$ cat src/rtl/affine_interp_sched_11.sv
// 6-tap 1/16-phase affine luma interpolation sequencer with a 2-stage product/sum pipeline.
// Define AFFINE_ROUND_EN to emit (sum+32)>>>6 instead of the raw x64-scale sum.
module affine_interp_sched_11 #(
  parameter int ROW_LEN  = 8,
  parameter int NUM_ROWS = 8
) (
  input  logic        clk,
  input  logic        rst,
  input  logic        start,
  input  logic [3:0]  frac,
  output logic        busy,
  output logic        done,
  input  logic        s_valid,
  output logic        s_ready,
  input  logic [10:0] s_data,
  output logic        m_valid,
  input  logic        m_ready,
  output logic [17:0] m_data,
  output logic        m_last
);

  localparam int CW = $clog2(ROW_LEN + 5);
  localparam int RW = $clog2(NUM_ROWS + 1);

  typedef enum logic [2:0] {
    S_IDLE, S_PRIME, S_RUN, S_DRAIN, S_DONE
  } state_t;

  state_t state_q, state_d;
  logic [CW-1:0] cnt_q, cnt_d;
  logic [RW-1:0] row_q, row_d;
  logic [3:0] frac_q, frac_d;

  logic signed [10:0] win_q [6];
  logic signed [17:0] prod_q [6];
  logic signed [17:0] prod_d [6];
  logic signed [7:0]  coef [6];
  logic tok_q, tlast_q, v1_q, l1_q;
  logic m_valid_q, m_last_q;
  logic signed [17:0] m_data_q;

  logic adv, hs, row_end, mirror;
  logic [3:0] fm;
  logic [47:0] crow;
  logic signed [17:0] sum, rsum, out_d;

  // c0 sits in the top byte
  function automatic logic [47:0] coef_row(input logic [3:0] f);
    logic [47:0] r;
    unique case (f)
      4'd0: r = {8'sd0, 8'sd0, 8'sd64, 8'sd0, 8'sd0, 8'sd0};
      4'd1: r = {8'sd1, -8'sd3, 8'sd63, 8'sd4, -8'sd2, 8'sd1};
      4'd2: r = {8'sd1, -8'sd5, 8'sd62, 8'sd8, -8'sd3, 8'sd1};
      4'd3: r = {8'sd2, -8'sd8, 8'sd60, 8'sd13, -8'sd4, 8'sd1};
      4'd4: r = {8'sd3, -8'sd10, 8'sd58, 8'sd17, -8'sd5, 8'sd1};
      4'd5: r = {8'sd3, -8'sd11, 8'sd52, 8'sd26, -8'sd8, 8'sd2};
      4'd6: r = {8'sd2, -8'sd9, 8'sd47, 8'sd31, -8'sd10, 8'sd3};
      4'd7: r = {8'sd3, -8'sd11, 8'sd45, 8'sd34, -8'sd10, 8'sd3};
      default: r = {8'sd3, -8'sd11, 8'sd40, 8'sd40, -8'sd11, 8'sd3};
    endcase
    return r;
  endfunction

  function automatic logic signed [17:0] smul(
    input logic signed [10:0] x,
    input logic signed [7:0]  c
  );
    logic [6:0] mag;
    logic signed [17:0] xe, acc;
    mag = c[7] ? 7'(-c) : c[6:0];
    xe  = {{7{x[10]}}, x};
    acc = '0;
    for (int i = 0; i < 7; i++)
      if (mag[i]) acc = acc + (xe <<< i);
    return c[7] ? -acc : acc;
  endfunction

  assign adv     = !m_valid_q || m_ready;
  assign s_ready = adv && (state_q == S_PRIME || state_q == S_RUN);
  assign hs      = s_valid && s_ready;
  assign row_end = cnt_q == CW'(ROW_LEN + 4);
  assign busy    = state_q != S_IDLE;
  assign done    = state_q == S_DONE;
  assign m_valid = m_valid_q;
  assign m_data  = m_data_q;
  assign m_last  = m_last_q;

  // phases above 8 reuse the mirrored set in reverse tap order
  always_comb begin
    mirror = frac_q > 4'd8;
    fm     = mirror ? 4'(5'd16 - {1'b0, frac_q}) : frac_q;
    crow   = coef_row(fm);
    for (int k = 0; k < 6; k++) begin
      coef[k]   = mirror ? crow[8*k +: 8] : crow[8*(5-k) +: 8];
      prod_d[k] = smul(win_q[k], coef[k]);
    end
    sum = prod_q[0] + prod_q[1] + prod_q[2]
        + prod_q[3] + prod_q[4] + prod_q[5];
    rsum = sum + 18'sd32;
`ifdef AFFINE_ROUND_EN
    out_d = rsum >>> 6;
`else
    out_d = sum;
`endif
  end

  always_comb begin
    state_d = state_q;
    cnt_d   = cnt_q;
    row_d   = row_q;
    frac_d  = frac_q;
    unique case (state_q)
      S_IDLE:
        if (start) begin
          state_d = S_PRIME;
          cnt_d   = '0;
          row_d   = '0;
          frac_d  = frac;
        end
      S_PRIME:
        if (hs) begin
          cnt_d = cnt_q + 1'b1;
          if (cnt_q == CW'(4)) state_d = S_RUN;
        end
      S_RUN:
        if (hs) begin
          if (row_end) begin
            cnt_d = '0;
            if (row_q == RW'(NUM_ROWS - 1)) begin
              state_d = S_DRAIN;
            end else begin
              row_d   = row_q + 1'b1;
              state_d = S_PRIME;
            end
          end else begin
            cnt_d = cnt_q + 1'b1;
          end
        end
      // leave once the pipeline is guaranteed empty after this edge
      S_DRAIN:
        if (!tok_q && !v1_q && adv) state_d = S_DONE;
      S_DONE:  state_d = S_IDLE;
      default: state_d = S_IDLE;
    endcase
  end

  always_ff @(posedge clk) begin
    if (rst) begin
      state_q   <= S_IDLE;
      cnt_q     <= '0;
      row_q     <= '0;
      frac_q    <= '0;
      tok_q     <= 1'b0;
      tlast_q   <= 1'b0;
      v1_q      <= 1'b0;
      l1_q      <= 1'b0;
      m_valid_q <= 1'b0;
      m_last_q  <= 1'b0;
      m_data_q  <= '0;
      for (int k = 0; k < 6; k++) begin
        win_q[k]  <= '0;
        prod_q[k] <= '0;
      end
    end else begin
      state_q <= state_d;
      cnt_q   <= cnt_d;
      row_q   <= row_d;
      frac_q  <= frac_d;
      if (hs) begin
        for (int k = 0; k < 5; k++) win_q[k] <= win_q[k+1];
        win_q[5] <= s_data;
      end
      if (adv) begin
        tok_q     <= hs && state_q == S_RUN;
        tlast_q   <= hs && state_q == S_RUN && row_end;
        v1_q      <= tok_q;
        l1_q      <= tlast_q;
        m_valid_q <= v1_q;
        m_last_q  <= l1_q;
        for (int k = 0; k < 6; k++) prod_q[k] <= prod_d[k];
        if (v1_q) m_data_q <= out_d;
      end
    end
  end

endmodule
$ cat config.mk
export PLATFORM = asap7
export DESIGN_NAME = affine_interp_sched_11
export DESIGN_NICKNAME = d
export VERILOG_FILES = /design/src/rtl/affine_interp_sched_11.sv
export SDC_FILE = /design/constraint.sdc
export NUM_CORES = 1
export LEC_CHECK = 0
export BUFFER_PORTS_ARGS = -buffer_cell BUFx2_ASAP7_75t_R
export CELL_PAD_IN_SITES_DETAIL_PLACEMENT = 0
export CELL_PAD_IN_SITES_GLOBAL_PLACEMENT = 1
export CORE_MARGIN = 2
export CORE_UTILIZATION = 51
export CORNER = TC
export CTS_CLUSTER_SIZE = 10
export DETAILED_ROUTE_END_ITERATION = 10
export PLACE_DENSITY_LB_ADDON = 0.1
export RECOVER_POWER = 100
export SYNTH_ARGS = -nofsm -noshare
export SYNTH_HDL_FRONTEND = slang
export SYNTH_SLANG_ARGS = --single-unit
export TNS_END_PERCENT = 5
$ cat constraint.sdc
# times in ps, capacitances in fF
create_clock -name clk -period 1540 [get_ports clk]
set_input_delay 77 -clock clk [delete_from_list [all_inputs] [get_ports clk]]
set_output_delay 77 -clock clk [all_outputs]
set_load 0.5 [all_outputs]
# After elaboration in Yosys (flattened, before gate mapping)
# Memories as Yosys holds them, arrays and structs flattened.
# Index checks and enable logic that the tools add are counted.
[word_totals]
ramBits = 174
rom_bits = 264
input_bits = 20
n_memories = 3
out_inout_bits = 23
register_bits = 39
word_cells = 216
[memory_table]
columns = ["name", "depth", "width", "rd", "rd_ports_with_merged_regs", "wr", "line", "text"]
rows = [
  ["(name not given)", 8, 33, 1, 0, 0, "50", "unique case (f)"],
  ["prod_q", 6, 18, 6, 0, 6, "35", "logic signed [17:0] prod_q [6];"],
  ["win_q", 6, 11, 6, 0, 6, "34", "logic signed [10:0] win_q [6];"],
]
[classes]
magnitude_cmp = 1
n_bitwise = 12
n_eq_ne = 14
n_mux = 99
n_reduce_logical = 20
addsub = 56
[ops]
columns = ["operator", "n"]
rows = [
  ["$mux W18", 54],
  ["$add A18 B12 Y18", 6],
  ["$add A18 B13 Y18", 6],
  ["$add A18 B14 Y18", 6],
  ["$add A18 B15 Y18", 6],
  ["$add A18 B16 Y18", 6],
  ["$add A18 B17 Y18", 6],
  ["$neg A18 Y18", 6],
  ["$add A18 B18 Y18", 5],
  ["$mux W11", 6],
  ["$mux W48", 1],
  ["$mux W8", 6],
  ["$mux W7", 6],
  ["$neg A7 Y7", 6],
  ["$mux W4", 8],
  ["$mux W3", 6],
  ["$ne A2 B2 Y1 const B", 6],
  ["$or A1 B1 Y1", 12],
  ["$pmux W3 S4", 1],
  ["$pmux W4 S3", 1],
  ["$add A4 B1 Y4 const B", 2],
  ["$eq A4 B3 Y1 const B", 2],
  ["$mux W1", 8],
  ["$pmux W4 S2", 1],
  ["other kinds (18)", 29],
]

# Depth between registers and ports, before layout
# Gate-level depths: netlist (run 1).
# An unclocked memory read counts as a cell.
[logic_depth]
word_depth = 23
depth_mapped = 44

# Worst setup path after synthesis (run 1)
# No wires, ideal clock.
[synth_timing]
path_type = "register to register"
start = "register frac_q[2]"
end = "memory prod_q[2][15]"
required_ps = 1521.8
path_buffers = 4
path_stages_with_launch = 45
setup_time_ps = 18.2
t_arrival_ps = 1324.1
slack_ps = 197.7
path_cell_list = "DFFHQNx1 BUFx4f AND2x2 BUFx6f AOI21x1 OA21x2 BUFx2 BUFx2 AND3x1 AO21x1 AO222x2 INVx1 FAx1 INVx1 OR4x1 AO33x2 MAJx2 FAx1 [... 9 more ...] INVx1 FAx1 INVx1 AO211x2 AND5x1 AO31x2 AO21x1 AND3x1 XNOR2x2 INVx1 FAx1 AND2x2 AO21x1 FAx1 OR4x1 OA211x2 AO221x1 INVx1"
[synth_rtl]
columns = ["item", "line", "text"]
rows = [
  ["start, declared", "32", "logic [3:0] frac_q, frac_d;"],
  ["start signal, assigned", "168", "frac_q <= frac_d;"],
  ["end, declared", "35", ""],
]

==> impl_metrics.prom, run 1 <==
# TYPE chip_impl_metric gauge
chip_impl_metric{name="ys_ff_latch",unit=""} 195
chip_impl_metric{name="die-width",unit="µm"} 29.2
chip_impl_metric{name="numPlacedInstances",unit=""} 2797
chip_impl_metric{name="clk_pin_slew",unit="ps"} 18
chip_impl_info{name="critical_path.most_common_cell",value="FAx1_ASAP7_75t_R"} 1
chip_impl_info{name="hp-class",value="primary input to flop"} 1
chip_impl_metric{name="yosys_warnings",unit=""} 1
chip_impl_metric{name="compound_gate_fraction_of_synth_area",unit=""} 0.307
chip_impl_info{name="clk_root_buffer_cell",value="BUFx8_ASAP7_75t_R"} 1
chip_impl_metric{name="synth_cell_types",unit=""} 49
chip_impl_metric{name="m2Wirelength",unit="mm"} 3.22
chip_impl_metric{name="insertion_delay_to_the_later_sink_of_the_worst_skew_pair",unit="ps"} 87
chip_impl_metric{name="post_dp_hpwl",unit="mm"} 5.98
chip_impl_metric{name="worstPathMaxFanout",unit=""} 12
chip_impl_metric{name="max_frequency",unit="MHz"} 704
chip_impl_metric{name="period_utilisation_layout",unit=""} 0.923
chip_impl_metric{name="drt_wl_total",unit="mm"} 7.86
chip_impl_info{name="synth_comb_area_leader",value="compound AO/OA/AOI/OAI gates"} 1
chip_impl_metric{name="tns",unit="ps"} 0
chip_impl_metric{name="fin_total_pwr",unit="µW"} 1730
chip_impl_metric{name="grt_first_pass_wirelength",unit="mm"} 11.8
chip_impl_info{name="worstSetupEndpointType",value="flop"} 1
chip_impl_info{name="top_layer",value="M6"} 1
chip_impl_metric{name="number_of_cells_on_the_worst_hold_path",unit=""} 2
chip_impl_metric{name="cap_viol_max_count",unit=""} 0
chip_impl_metric{name="holdBufCountCts",unit=""} 0
chip_impl_metric{name="clock-skew-final",unit="ps"} 10.8
chip_impl_info{name="failed_checks",value="slew limit"} 1
chip_impl_metric{name="report.final.slew_viol_count",unit=""} 95
chip_impl_metric{name="required",unit="ps"} 1608
chip_impl_metric{name="reg2reg_setup_slack",unit="ps"} 119
chip_impl_metric{name="io_buffer_count",unit=""} 42
chip_impl_metric{name="detail_route.first_pass.iterations",unit=""} 4
chip_impl_metric{name="route.m4.wl",unit="µm"} 636
chip_impl_metric{name="syn_avg_cell_area",unit="µm²"} 0.119
chip_impl_metric{name="total_of_cells_resized_after_clock_tree_synthesis",unit=""} 0
chip_impl_metric{name="via_count",unit=""} 24276
chip_impl_metric{name="layout.nets",unit=""} 2757
chip_impl_info{name="reg2reg_end",value="prod_q[2][15]$_SDFFCE_PN0P_"} 1
chip_impl_metric{name="peakVddDrop",unit="mV"} 1.74
chip_impl_metric{name="synthesis.area",unit="µm²"} 323
chip_impl_metric{name="tightest_slew",unit="ps"} 501
chip_impl_metric{name="initial_utilization",unit=""} 0.518
chip_impl_metric{name="fp.coreArea",unit="µm²"} 624
chip_impl_info{name="critical_path_start_type",value="flop"} 1
chip_impl_metric{name="num_io_pins",unit=""} 43
chip_impl_metric{name="whs",unit="ps"} 21.4
chip_impl_metric{name="syn-instance-count",unit=""} 2726
chip_impl_metric{name="cts.htree.levels",unit=""} 4
chip_impl_metric{name="timing.critical_path.arrival",unit="ps"} 1488
chip_impl_metric{name="ff2ff_path_depth",unit=""} 41
chip_impl_info{name="critPathKind",value="flop to flop"} 1
chip_impl_metric{name="fp.dieArea",unit="µm²"} 851
chip_impl_metric{name="vias_per_cell",unit=""} 8.58
chip_impl_metric{name="timing.critical_path.buf_inv",unit=""} 10
chip_impl_info{name="hold_end",value="win_q[5][10]$_SDFFCE_PN0P_"} 1
chip_impl_metric{name="synth_async_sr_flop_share",unit=""} 0
chip_impl_metric{name="worst_path_largest_cell_delay",unit="ps"} 87
chip_impl_metric{name="routabilityCongestion",unit=""} 0.589
chip_impl_metric{name="grt_start_max_net_pins",unit=""} 124
chip_impl_metric{name="cellPowerDensity",unit="nW/µm²"} 5270
chip_impl_metric{name="yosys.area_share.xor_xnor",unit=""} 0.0714
chip_impl_metric{name="floorplan.rows",unit=""} 92
chip_impl_metric{name="leakagePower",unit="µW"} 0.296
chip_impl_metric{name="wl_m3",unit="mm"} 3.92
chip_impl_metric{name="slew_headroom",unit=""} -0.566
chip_impl_metric{name="yosysSeqAreaShare",unit=""} 0.176
chip_impl_metric{name="synth_simple_gate_area_share",unit=""} 0.246
chip_impl_metric{name="syn-num-nets",unit=""} 2898
chip_impl_metric{name="numCtsBuffers",unit=""} 17
chip_impl_metric{name="postCtsSetupBuffers",unit=""} 0
chip_impl_metric{name="yosys.area_share.adder",unit=""} 0.109
chip_impl_info{name="run_status",value="finished, violations left"} 1
chip_impl_metric{name="drive_gt1_frac",unit=""} 0.335
chip_impl_metric{name="die_h",unit="µm"} 29.2
chip_impl_metric{name="areaGrowthSynthToFinish",unit="%"} 1.62
chip_impl_metric{name="drt_iter0_markers",unit=""} 677
chip_impl_metric{name="finalNonFillerCells",unit=""} 2829
chip_impl_metric{name="grt_pass1_vias",unit=""} 21088
chip_impl_info{name="regToRegStartpoint",value="frac_q[2]$_SDFFE_PP0P_"} 1
chip_impl_info{name="synth_top_flop_cell",value="DFFHQNx1_ASAP7_75t_R"} 1
chip_impl_metric{name="grt_overflow_total",unit=""} 0
chip_impl_metric{name="clock_sinks",unit=""} 195
chip_impl_info{name="tritoncts",value="built"} 1
chip_impl_metric{name="detail_route.drc_violations",unit=""} 0
chip_impl_metric{name="finalCriticalPeriod",unit="ps"} 1421
chip_impl_metric{name="num_antenna_cells",unit=""} 0
chip_impl_info{name="rsz_0062_raised_after_global_routing",value="false"} 1
chip_impl_info{name="worst_path_max_delay_cell",value="DFFHQNx1_ASAP7_75t_R"} 1
chip_impl_metric{name="clock_path_buffers",unit=""} 2
chip_impl_metric{name="fin_util",unit=""} 0.527
chip_impl_metric{name="ant_nets",unit=""} 0
chip_impl_metric{name="globalRouteTotalUtil",unit=""} 0.107
chip_impl_info{name="critPathTopFamily",value="adder cells"} 1
chip_impl_metric{name="routed_wl_per_cell",unit="µm"} 2.78
chip_impl_metric{name="hold_viol_final",unit=""} 0
chip_impl_info{name="worst_hold_launch",value="s_data[10]"} 1
chip_impl_metric{name="setup_viol_count_final",unit=""} 0
==> routing by layer <==
layer  GRT usage  vias up
M1             -     8885
M7             0        -
M3         0.220     1307
M2         0.267    14023
M4        0.0180       59
M5        0.0144        2
M6             0        0
==> cell type report <==
cell class,instances,area [µm²]
tap,231,6.74
clock buffer,17,5.31
multi-input combinational,2029,237
timing repair buffer,70,5.44
inverter,272,12.0
clock inverter,15,5.06
fill,3319,295
sequential,195,56.9
==> worst reg2reg max path: cells and delay by family, from the launching register on <==
family	cells	stage delay (ps)
buffers and inverters	10	211
AO/OA/AOI/OAI	12	405
adder cells (fa/ha/maj)	13	492
flip-flops	1	87
AND/OR/NAND/NOR	6	211
==> cells in the mapped netlist, drive strengths merged, types with 32 or more instances <==
master    n  area share
AND2    147       0.040
AND3     81       0.022
AND4     41       0.013
AO21    211       0.057
AO32     38       0.014
AOI21    45       0.016
BUF     230       0.053
DFFHQN  195        0.18
FA      152       0.096
INV     272       0.037
MAJ      33       0.013
NAND2   242       0.065
NOR2    112       0.030
OA21    136       0.043
OA211   167       0.060
OAI21    48       0.017
OAI22    35       0.016
OR2      65       0.018
OR3      93       0.025
OR4      38       0.012
XNOR2   112       0.056
XOR2     32       0.016
==> worst max path at each step <==
stage	from	endpoint	slack [ps]	cells after the start
3_3_place_gp	frac_q[2]$_SDFFE_PP0P_	prod_q[2][15]$_SDFFCE_PN0P_	142	41
2_1_floorplan	frac_q[2]$_SDFFE_PP0P_	prod_q[2][15]$_SDFFCE_PN0P_	198	44
3_5_place_dp	frac_q[2]$_SDFFE_PP0P_	prod_q[2][15]$_SDFFCE_PN0P_	127	41
4_1_cts	frac_q[2]$_SDFFE_PP0P_	prod_q[2][15]$_SDFFCE_PN0P_	127	41
5_1_grt	frac_q[2]$_SDFFE_PP0P_	prod_q[2][15]$_SDFFCE_PN0P_	58	41
6_report	frac_q[2]$_SDFFE_PP0P_	prod_q[2][15]$_SDFFCE_PN0P_	119	41
==> placed cells by master, fill, tap and decap left out, types with 10 or more instances in the layout <==
master                count
AND2x2_ASAP7_75t_R      147
AND3x1_ASAP7_75t_R       80
AND4x1_ASAP7_75t_R       40
AND5x1_ASAP7_75t_R       16
AO211x2_ASAP7_75t_R      13
AO21x1_ASAP7_75t_R      210
AO221x1_ASAP7_75t_R      19
AO22x1_ASAP7_75t_R       23
AO31x2_ASAP7_75t_R       14
AO32x1_ASAP7_75t_R       38
AOI211x1_ASAP7_75t_R     23
AOI21x1_ASAP7_75t_R      45
AOI22x1_ASAP7_75t_R      10
BUFx16f_ASAP7_75t_R      16
BUFx2_ASAP7_75t_R        51
BUFx3_ASAP7_75t_R        18
DFFHQNx1_ASAP7_75t_R    195
FAx1_ASAP7_75t_R        152
INVx1_ASAP7_75t_R       269
MAJx2_ASAP7_75t_R        33
NAND2x1_ASAP7_75t_R     242
NOR2x1_ASAP7_75t_R      112
NOR3x1_ASAP7_75t_R       12
OA211x2_ASAP7_75t_R     167
OA21x2_ASAP7_75t_R      136
OA22x2_ASAP7_75t_R       13
OA31x2_ASAP7_75t_R       20
OAI21x1_ASAP7_75t_R      48
OAI22x1_ASAP7_75t_R      35
OR2x2_ASAP7_75t_R        65
OR3x1_ASAP7_75t_R        93
OR4x1_ASAP7_75t_R        37
OR5x1_ASAP7_75t_R        12
XNOR2x2_ASAP7_75t_R     112
XOR2x2_ASAP7_75t_R       32
==> stage by stage <==
stage	instance area, µm²	setup slack [ps]
finish	329	119
global route	329	58.0
CTS	329	127
detailed placement	318	127
global placement	318	142
floorplan	323	198
==> power by group <==
group / switching, µW / internal (µW)
Clock: 84.6 / 85.5
Combinational: 697 / 558
Sequential: 76.8 / 229
==> flip-flops by register name (all words and copies together), names as in the netlist <==
register / flops
frac_q: 4
row_q: 4
tok_q: 1
prod_q: 90
cnt_q: 4
m_last: 1
m_data: 18
state_q: 3
v1_q: 1
tlast_q: 1
m_valid: 1
l1_q: 1
win_q: 66
==> logic make-up after synthesis <==
kind of cell | count (synthesis)
and+or+nand+nor | 868
AOI/OAI and AO/OA | 832
buffers and inverters | 502
DFF | 195
adders and majority gates | 185
xor gates and xnor gates | 144
No activity file was read; power rests on OpenSTA's default activity.
==> run 2, diff against run 1 <==
Settings changed: ABC_AREA set to 1, CORE_UTILIZATION 51 to 54.
Clock period 1540 ps to 1720 ps, I/O delays scaled along.
==> run 2 against run 1 <==
  * The flow now finishes without violations
  * Routed wire length shrank 18%
  * Utilization grew 3.7 points
  * Sequential power shrank 39%
  * Combinational power shrank 50%
  * Maximum frequency shrank 11%
  * Power shrank 44%
  * Critical path type unchanged
==> impl_metrics.prom, run 2 <==
# TYPE chip_impl_metric gauge
chip_impl_metric{name="m2Wirelength",unit="mm"} 2.50
chip_impl_metric{name="layout.filler_cells",unit=""} 2876
chip_impl_metric{name="peakVddDrop",unit="mV"} 1.34
chip_impl_info{name="tritoncts",value="built"} 1
chip_impl_metric{name="synth_async_sr_flop_share",unit=""} 0
chip_impl_metric{name="ys_ff_latch",unit=""} 195
chip_impl_metric{name="period_utilisation_layout",unit=""} 0.929
chip_impl_metric{name="routed_wl_per_cell",unit="µm"} 2.44
chip_impl_metric{name="yosys_warnings",unit=""} 1
chip_impl_metric{name="setup_viol_count_final",unit=""} 0
chip_impl_metric{name="dpl_cell_area",unit="µm²"} 284
chip_impl_info{name="layout.cells.most_common",value="INVx1_ASAP7_75t_R"} 1
chip_impl_metric{name="grt_start_max_net_pins",unit=""} 82
chip_impl_metric{name="clock_path_buffers",unit=""} 2
chip_impl_info{name="top_layer",value="M5"} 1
chip_impl_metric{name="ant_nets",unit=""} 0
chip_impl_metric{name="globalRouteTotalUtil",unit=""} 0.108
chip_impl_metric{name="routabilityCongestion",unit=""} 0.596
chip_impl_info{name="yosys-top-cells-count",value="INVx1_ASAP7_75t_R, NOR2x1_ASAP7_75t_R, AO21x1_ASAP7_75t_R"} 1
chip_impl_metric{name="finalCriticalPeriod",unit="ps"} 1598
chip_impl_metric{name="fp.coreArea",unit="µm²"} 518
chip_impl_metric{name="whs",unit="ps"} 20.7
chip_impl_metric{name="clock_sinks",unit=""} 195
chip_impl_metric{name="die-width",unit="µm"} 26.9
chip_impl_metric{name="required",unit="ps"} 1780
chip_impl_info{name="synthMostInstantiatedCell",value="INVx1_ASAP7_75t_R"} 1
chip_impl_info{name="worstSetupEndpointType",value="flop"} 1
chip_impl_metric{name="cap_viol_max_count",unit=""} 0
chip_impl_metric{name="report.final.slew_viol_count",unit=""} 0
chip_impl_info{name="critical_path_start_type",value="flop"} 1
chip_impl_metric{name="wl_m3",unit="mm"} 3.28
chip_impl_metric{name="timing.critical_path.arrival",unit="ps"} 1658
chip_impl_metric{name="drt_wl_total",unit="mm"} 6.47
chip_impl_metric{name="multi_input_area",unit="µm²"} 196
chip_impl_info{name="hold_end",value="win_q[5][2]$_SDFFCE_PN0P_"} 1
chip_impl_metric{name="grt_overflow_total",unit=""} 0
chip_impl_metric{name="synthesis.area",unit="µm²"} 283
chip_impl_metric{name="io_buffer_count",unit=""} 42
chip_impl_info{name="post_synthesis_cell_type_with_the_largest_combined_area",value="DFFHQNx1_ASAP7_75t_R"} 1
chip_impl_info{name="worst_hold_launch",value="s_data[2]"} 1
chip_impl_metric{name="insertion_delay_to_the_later_sink_of_the_worst_skew_pair",unit="ps"} 87
chip_impl_metric{name="leakagePower",unit="µW"} 0.270
chip_impl_metric{name="combined_flip_flop_and_latch_cell_area",unit="µm²"} 56.9
chip_impl_metric{name="holdBufCountCts",unit=""} 0
chip_impl_info{name="hp-class",value="primary input to flop"} 1
chip_impl_metric{name="tns",unit="ps"} 0
chip_impl_metric{name="drive_gt1_frac",unit=""} 0.185
chip_impl_metric{name="worst_path_largest_cell_delay",unit="ps"} 92
chip_impl_metric{name="fin_area",unit="µm²"} 292
chip_impl_metric{name="clock-skew-final",unit="ps"} 11.3
chip_impl_metric{name="ff2ff_path_depth",unit=""} 44
chip_impl_metric{name="floorplan.rows",unit=""} 84
chip_impl_metric{name="flip_flop_count_of_the_largest_register_all_copies_and_words_added",unit=""} 90
chip_impl_metric{name="reg2reg_setup_slack",unit="ps"} 122
chip_impl_info{name="layout.cells.most_common_list",value="INVx1_ASAP7_75t_R, NOR2x1_ASAP7_75t_R, AO21x1_ASAP7_75t_R"} 1
chip_impl_metric{name="num_antenna_cells",unit=""} 0
chip_impl_metric{name="yosys.area.top_type_share",unit=""} 0.201
chip_impl_info{name="synth_top_cells_by_area",value="DFFHQNx1_ASAP7_75t_R, FAx1_ASAP7_75t_R, NOR2x1_ASAP7_75t_R"} 1
chip_impl_metric{name="layout.nets",unit=""} 2645
chip_impl_metric{name="grt_first_pass_wirelength",unit="mm"} 9.94
chip_impl_metric{name="route.m4.wl",unit="µm"} 588
chip_impl_info{name="regToRegStartpoint",value="frac_q[3]$_SDFFE_PP0P_"} 1
chip_impl_metric{name="number_of_cells_on_the_worst_hold_path",unit=""} 2
chip_impl_metric{name="yosysSeqAreaShare",unit=""} 0.201
chip_impl_metric{name="numCtsBuffers",unit=""} 17
chip_impl_metric{name="fp.dieArea",unit="µm²"} 724
chip_impl_info{name="rsz_0062_raised_after_global_routing",value="false"} 1
chip_impl_metric{name="synth_cell_types",unit=""} 39
chip_impl_metric{name="tightest_slew",unit="ps"} 292
chip_impl_metric{name="numPlacedInstances",unit=""} 2622
chip_impl_info{name="critPathKind",value="flop to flop"} 1
chip_impl_info{name="reg2reg_end",value="prod_q[2][15]$_SDFFCE_PN0P_"} 1
chip_impl_info{name="synth_top_flop_cell",value="DFFHQNx1_ASAP7_75t_R"} 1
chip_impl_metric{name="post_dp_hpwl",unit="mm"} 5.15
chip_impl_info{name="top_register",value="prod_q"} 1
chip_impl_metric{name="areaGrowthSynthToFinish",unit="%"} 3.20
chip_impl_metric{name="drt_iter0_markers",unit=""} 398
chip_impl_metric{name="via_count",unit=""} 20263
chip_impl_metric{name="initial_utilization",unit=""} 0.547
chip_impl_info{name="run_status",value="finished clean"} 1
chip_impl_metric{name="cellPowerDensity",unit="nW/µm²"} 3310
chip_impl_metric{name="syn-num-nets",unit=""} 2682
chip_impl_metric{name="worstPathMaxFanout",unit=""} 16
chip_impl_metric{name="postCtsSetupBuffers",unit=""} 0
chip_impl_metric{name="detail_route.drc_violations",unit=""} 0
chip_impl_metric{name="total_of_cells_resized_after_clock_tree_synthesis",unit=""} 0
chip_impl_metric{name="fin_total_pwr",unit="µW"} 967
chip_impl_metric{name="num_io_pins",unit=""} 43
chip_impl_metric{name="vias_per_cell",unit=""} 7.63
chip_impl_metric{name="max_frequency",unit="MHz"} 626
chip_impl_metric{name="cts.htree.levels",unit=""} 4
chip_impl_metric{name="grt_pass1_vias",unit=""} 18264
chip_impl_metric{name="hold_viol_final",unit=""} 0
chip_impl_metric{name="clk_pin_slew",unit="ps"} 16
chip_impl_metric{name="finalNonFillerCells",unit=""} 2654
chip_impl_info{name="critical_path.most_common_cell",value="FAx1_ASAP7_75t_R"} 1
chip_impl_info{name="clk_root_buffer_cell",value="BUFx8_ASAP7_75t_R"} 1
chip_impl_metric{name="slew_headroom",unit=""} 0.0874
chip_impl_metric{name="syn_avg_cell_area",unit="µm²"} 0.113
chip_impl_metric{name="syn-instance-count",unit=""} 2510
chip_impl_metric{name="die_h",unit="µm"} 26.9
chip_impl_info{name="worst_path_max_delay_cell",value="DFFHQNx1_ASAP7_75t_R"} 1
chip_impl_metric{name="detail_route.first_pass.iterations",unit=""} 4
[run 2: critical path, delay by kind of cell, from the launching register on]
family | cells | cell delay (ps)
adders and majority gates | 14 | 542
AOI/OAI and AO/OA | 12 | 379
buffers and inverters | 10 | 290
and+or+nand+nor | 6 | 179
DFF | 1 | 92
xor gates and xnor gates | 2 | 81
[run 2: worst max path at each step]
stage / startpoint / endpoint / slack (ps) / depth (start not counted)
6_report: frac_q[3]$_SDFFE_PP0P_ / prod_q[2][15]$_SDFFCE_PN0P_ / 122 / 44
5_1_grt: frac_q[3]$_SDFFE_PP0P_ / prod_q[2][15]$_SDFFCE_PN0P_ / 52 / 44
4_1_cts: frac_q[0]$_SDFFE_PP0P_ / prod_q[2][15]$_SDFFCE_PN0P_ / 161 / 45
3_5_place_dp: frac_q[0]$_SDFFE_PP0P_ / prod_q[2][15]$_SDFFCE_PN0P_ / 173 / 45
3_3_place_gp: frac_q[0]$_SDFFE_PP0P_ / prod_q[2][15]$_SDFFCE_PN0P_ / 188 / 45
2_1_floorplan: frac_q[3]$_SDFFE_PP0P_ / prod_q[2][15]$_SDFFCE_PN0P_ / 365 / 46
[run 2: per-layer routing]
layer  up-vias  global-route usage
M4          82              0.0244
M6           0                   0
M5           0              0.0178
M7           -                   0
M2       11459               0.252
M3        1033               0.225
M1        7689                   -
[run 2: logic make-up (layout without fill, tap and decap cells)]
kind of cell	Yosys count	in the layout	share of synthesized area
flip-flops	195	195	0.201
adder cells (fa/ha/maj)	164	164	0.115
buffers and inverters	599	575	0.106
AND/OR/NAND/NOR	687	687	0.220
AO/OA/AOI/OAI	748	748	0.292
XOR/XNOR	117	117	0.0663
[run 2: final cells by class]
class / instances / area share
Clock buffer: 25 / 0.0253
Clock inverter: 7 / 0.00499
Inverter: 494 / 0.0745
Multi-Input combinational cell: 1716 / 0.671
Sequential cell: 195 / 0.195
Tap cell: 168 / 0.0168
Timing Repair Buffer: 49 / 0.0124
[run 2: metrics by stage]
step / utilization / setup WS [ps]
final: 0.564 / 122
after CTS: 0.564 / 161
after floorplan: - / 365
after global routing: 0.564 / 51.9
after global placement: 0.547 / 188
after detailed placement: 0.547 / 173
[run 2: power by group]
group / leakage [µW] / switching, µW / internal (µW)
sequential: 0.0431 / 15.9 / 172
combinational: 0.214 / 397 / 228
clock: 0.0127 / 60.6 / 94.7
total: 0.270 / 473 / 494
==> run 3, diff against run 2 <==
Settings changed: ABC_AREA 1 to not set, CORE_UTILIZATION 54 to 55.
==> run 3 against run 2 <==
  * The run now ends with slew limit unresolved
  * Flip-flop and latch count unchanged
  * Sequential power grew 46%
  * Sequential share of layout area decreased by 2.0 points
  * First-iteration DRC count grew 99%
  * Utilization decreased by 0.24 points
  * Maximum frequency rose by 2.3%
  * Clock skew up 1.3 ps
  * Global-route usage up 0.70 points
  * Register-to-register slack improved by 36 ps
  * Die area up 10%
  * Critical path type unchanged
  * Critical endpoint unchanged
  * Largest cell class unchanged
==> impl_metrics.prom, run 3 (synthesis gave the netlist of run 1 again) <==
# TYPE chip_impl_metric gauge
chip_impl_metric{name="cp.depth",unit=""} 40
chip_impl_metric{name="post_dp_hpwl",unit="mm"} 5.83
chip_impl_metric{name="fin_total_pwr",unit="µW"} 1550
chip_impl_metric{name="hold_viol_final",unit=""} 0
chip_impl_metric{name="routed_wl_per_cell",unit="µm"} 2.81
chip_impl_metric{name="worst_path_largest_cell_delay",unit="ps"} 128
chip_impl_metric{name="finalNonFillerCells",unit=""} 2768
chip_impl_metric{name="cellPowerDensity",unit="nW/µm²"} 4760
chip_impl_metric{name="ant_nets",unit=""} 0
chip_impl_metric{name="grt_pass1_vias",unit=""} 21006
chip_impl_metric{name="slew_headroom",unit=""} -0.569
chip_impl_info{name="worst_path_max_delay_cell",value="DFFHQNx1_ASAP7_75t_R"} 1
chip_impl_metric{name="leakagePower",unit="µW"} 0.295
chip_impl_metric{name="globalRouteTotalUtil",unit=""} 0.115
chip_impl_metric{name="timing.critical_path.arrival",unit="ps"} 1628
chip_impl_metric{name="initial_utilization",unit=""} 0.556
chip_impl_metric{name="num_io_pins",unit=""} 43
chip_impl_metric{name="clock-skew-final",unit="ps"} 12.6
chip_impl_metric{name="fp.coreArea",unit="µm²"} 581
chip_impl_info{name="rsz_0062_raised_after_global_routing",value="false"} 1
chip_impl_metric{name="grt_start_max_net_pins",unit=""} 94
chip_impl_metric{name="clock_path_buffers",unit=""} 2
chip_impl_info{name="critPathKind",value="flop to flop"} 1
chip_impl_metric{name="detail_route.drc_violations",unit=""} 0
chip_impl_metric{name="num_antenna_cells",unit=""} 0
chip_impl_metric{name="numPlacedInstances",unit=""} 2736
chip_impl_metric{name="grt_overflow_total",unit=""} 0
chip_impl_metric{name="combined_flip_flop_and_latch_cell_area",unit="µm²"} 56.9
chip_impl_metric{name="max_frequency",unit="MHz"} 640
chip_impl_info{name="hp-class",value="primary input to flop"} 1
chip_impl_info{name="worst_hold_launch",value="s_data[9]"} 1
chip_impl_metric{name="worstPathMaxFanout",unit=""} 22
chip_impl_info{name="critPathTopFamily",value="adder cells"} 1
chip_impl_metric{name="fp.dieArea",unit="µm²"} 798
chip_impl_metric{name="setup_viol_count_final",unit=""} 0
chip_impl_metric{name="peakVddDrop",unit="mV"} 1.88
chip_impl_metric{name="number_of_cells_on_the_worst_hold_path",unit=""} 2
chip_impl_metric{name="required",unit="ps"} 1786
chip_impl_metric{name="io_buffer_count",unit=""} 42
chip_impl_metric{name="layout.nets",unit=""} 2749
chip_impl_metric{name="timing.critical_path.buf_inv",unit=""} 10
chip_impl_metric{name="detail_route.first_pass.iterations",unit=""} 6
chip_impl_metric{name="drive_gt1_frac",unit=""} 0.332
chip_impl_metric{name="clk_pin_slew",unit="ps"} 19
chip_impl_info{name="hold_end",value="win_q[5][9]$_SDFFCE_PN0P_"} 1
chip_impl_metric{name="report.final.slew_viol_count",unit=""} 136
chip_impl_info{name="top_register",value="prod_q"} 1
chip_impl_metric{name="holdBufCountCts",unit=""} 0
chip_impl_info{name="reg2reg_end",value="prod_q[2][15]$_SDFFCE_PN0P_"} 1
chip_impl_metric{name="routabilityCongestion",unit=""} 0.595
chip_impl_metric{name="multi_input_area",unit="µm²"} 237
chip_impl_metric{name="clock_sinks",unit=""} 195
chip_impl_metric{name="tns",unit="ps"} 0
chip_impl_metric{name="drt_wl_total",unit="mm"} 7.77
chip_impl_info{name="worstSetupEndpointType",value="flop"} 1
chip_impl_metric{name="tightest_slew",unit="ps"} 502
chip_impl_metric{name="areaGrowthSynthToFinish",unit="%"} 0.979
chip_impl_metric{name="finalCriticalPeriod",unit="ps"} 1563
chip_impl_info{name="critical_path_start_type",value="flop"} 1
chip_impl_metric{name="reg2reg_setup_slack",unit="ps"} 157
chip_impl_metric{name="period_utilisation_layout",unit=""} 0.908
chip_impl_metric{name="vias_per_cell",unit=""} 8.80
chip_impl_metric{name="grt_first_pass_wirelength",unit="mm"} 11.7
chip_impl_metric{name="postCtsSetupBuffers",unit=""} 0
chip_impl_metric{name="numCtsBuffers",unit=""} 17
chip_impl_info{name="layout.cells.most_common",value="INVx1_ASAP7_75t_R"} 1
chip_impl_metric{name="floorplan.rows",unit=""} 89
chip_impl_info{name="tritoncts",value="built"} 1
chip_impl_info{name="layout.cells.most_common_list",value="INVx1_ASAP7_75t_R, NAND2x1_ASAP7_75t_R, AO21x1_ASAP7_75t_R"} 1
chip_impl_metric{name="insertion_delay_to_the_later_sink_of_the_worst_skew_pair",unit="ps"} 87
chip_impl_metric{name="via_count",unit=""} 24357
chip_impl_info{name="clk_root_buffer_cell",value="BUFx8_ASAP7_75t_R"} 1
chip_impl_info{name="failed_checks",value="slew limit"} 1
chip_impl_metric{name="die_h",unit="µm"} 28.2
chip_impl_info{name="critical_path.most_common_cell",value="FAx1_ASAP7_75t_R"} 1
chip_impl_metric{name="die-width",unit="µm"} 28.2
chip_impl_info{name="run_status",value="finished, violations left"} 1
chip_impl_metric{name="total_of_cells_resized_after_clock_tree_synthesis",unit=""} 0
chip_impl_metric{name="cap_viol_max_count",unit=""} 0
chip_impl_info{name="regToRegStartpoint",value="frac_q[3]$_SDFFE_PP0P_"} 1
chip_impl_metric{name="fin_util",unit=""} 0.562
chip_impl_metric{name="cts.htree.levels",unit=""} 4
chip_impl_metric{name="place_ws",unit="ps"} 205
chip_impl_metric{name="flip_flop_count_of_the_largest_register_all_copies_and_words_added",unit=""} 90
chip_impl_metric{name="final_critical_path_setup_slack",unit="ps"} 157
chip_impl_metric{name="drt_iter0_markers",unit=""} 792
chip_impl_metric{name="ff2ff_path_depth",unit=""} 40
chip_impl_metric{name="layout.filler_cells",unit=""} 3108
-- run 3: changes by cell type in the layout (fill, tap and decap cells not counted), sizes merged, moves of 74 or more --
cell / delta
XNOR2: +101
OAI21: -82
XOR2: -74
OA211: +154
AOI21: -86
NOR2: -164
INV: -224
-- run 3: area by class of cell --
class	count	share of cell area
repair buffers	62	0.0143
well taps	178	0.0159
multi-input cells	2029	0.727
clock buffers	17	0.0163
flip-flops and latches	195	0.174
clock inverters	15	0.0162
inverters	272	0.0366
-- run 3: worst max path at each step --
stage                                        endpoint              startpoint
after floorplan           prod_q[2][15]$_SDFFCE_PN0P_  frac_q[2]$_SDFFE_PP0P_
after global placement    prod_q[2][15]$_SDFFCE_PN0P_  frac_q[3]$_SDFFE_PP0P_
after detailed placement  prod_q[2][15]$_SDFFCE_PN0P_  frac_q[3]$_SDFFE_PP0P_
after CTS                 prod_q[2][15]$_SDFFCE_PN0P_  frac_q[3]$_SDFFE_PP0P_
after global routing      prod_q[2][15]$_SDFFCE_PN0P_  frac_q[3]$_SDFFE_PP0P_
final                     prod_q[2][15]$_SDFFCE_PN0P_  frac_q[3]$_SDFFE_PP0P_
-- run 3: report_power, final --
group	total (µW)	internal [µW]	switching, µW
clock	156	77.8	78.1
sequential	275	205	70.3
combinational	1120	499	623
total	1550	781	771
-- run 3: worst register-to-register path, delay by kind of cell, from the launching register on --
kind / cells / stage delay (ps)
fa+ha+maj: 13 / 500
buf+inv: 10 / 323
flops: 1 / 128
simple gates: 6 / 196
compound gates: 11 / 401
-- run 3: per-stage QoR --
step	hold slack, ps	cell area, µm²
finish	28.3	327
global route	23.5	327
CTS	23.2	327
global placement	52.3	316
detailed placement	53.0	316
floorplan	50.2	323
-- run 3: routing by layer --
metal / vias to the layer above / global-route usage / wire [µm]
M6: 0 / 0 / 0
M5: 0 / 0.0136 / 66
M1: 8873 / - / -
M3: 1461 / 0.236 / 3920
M4: 75 / 0.0233 / 760
M7: - / 0 / 0
M2: 13948 / 0.280 / 3020
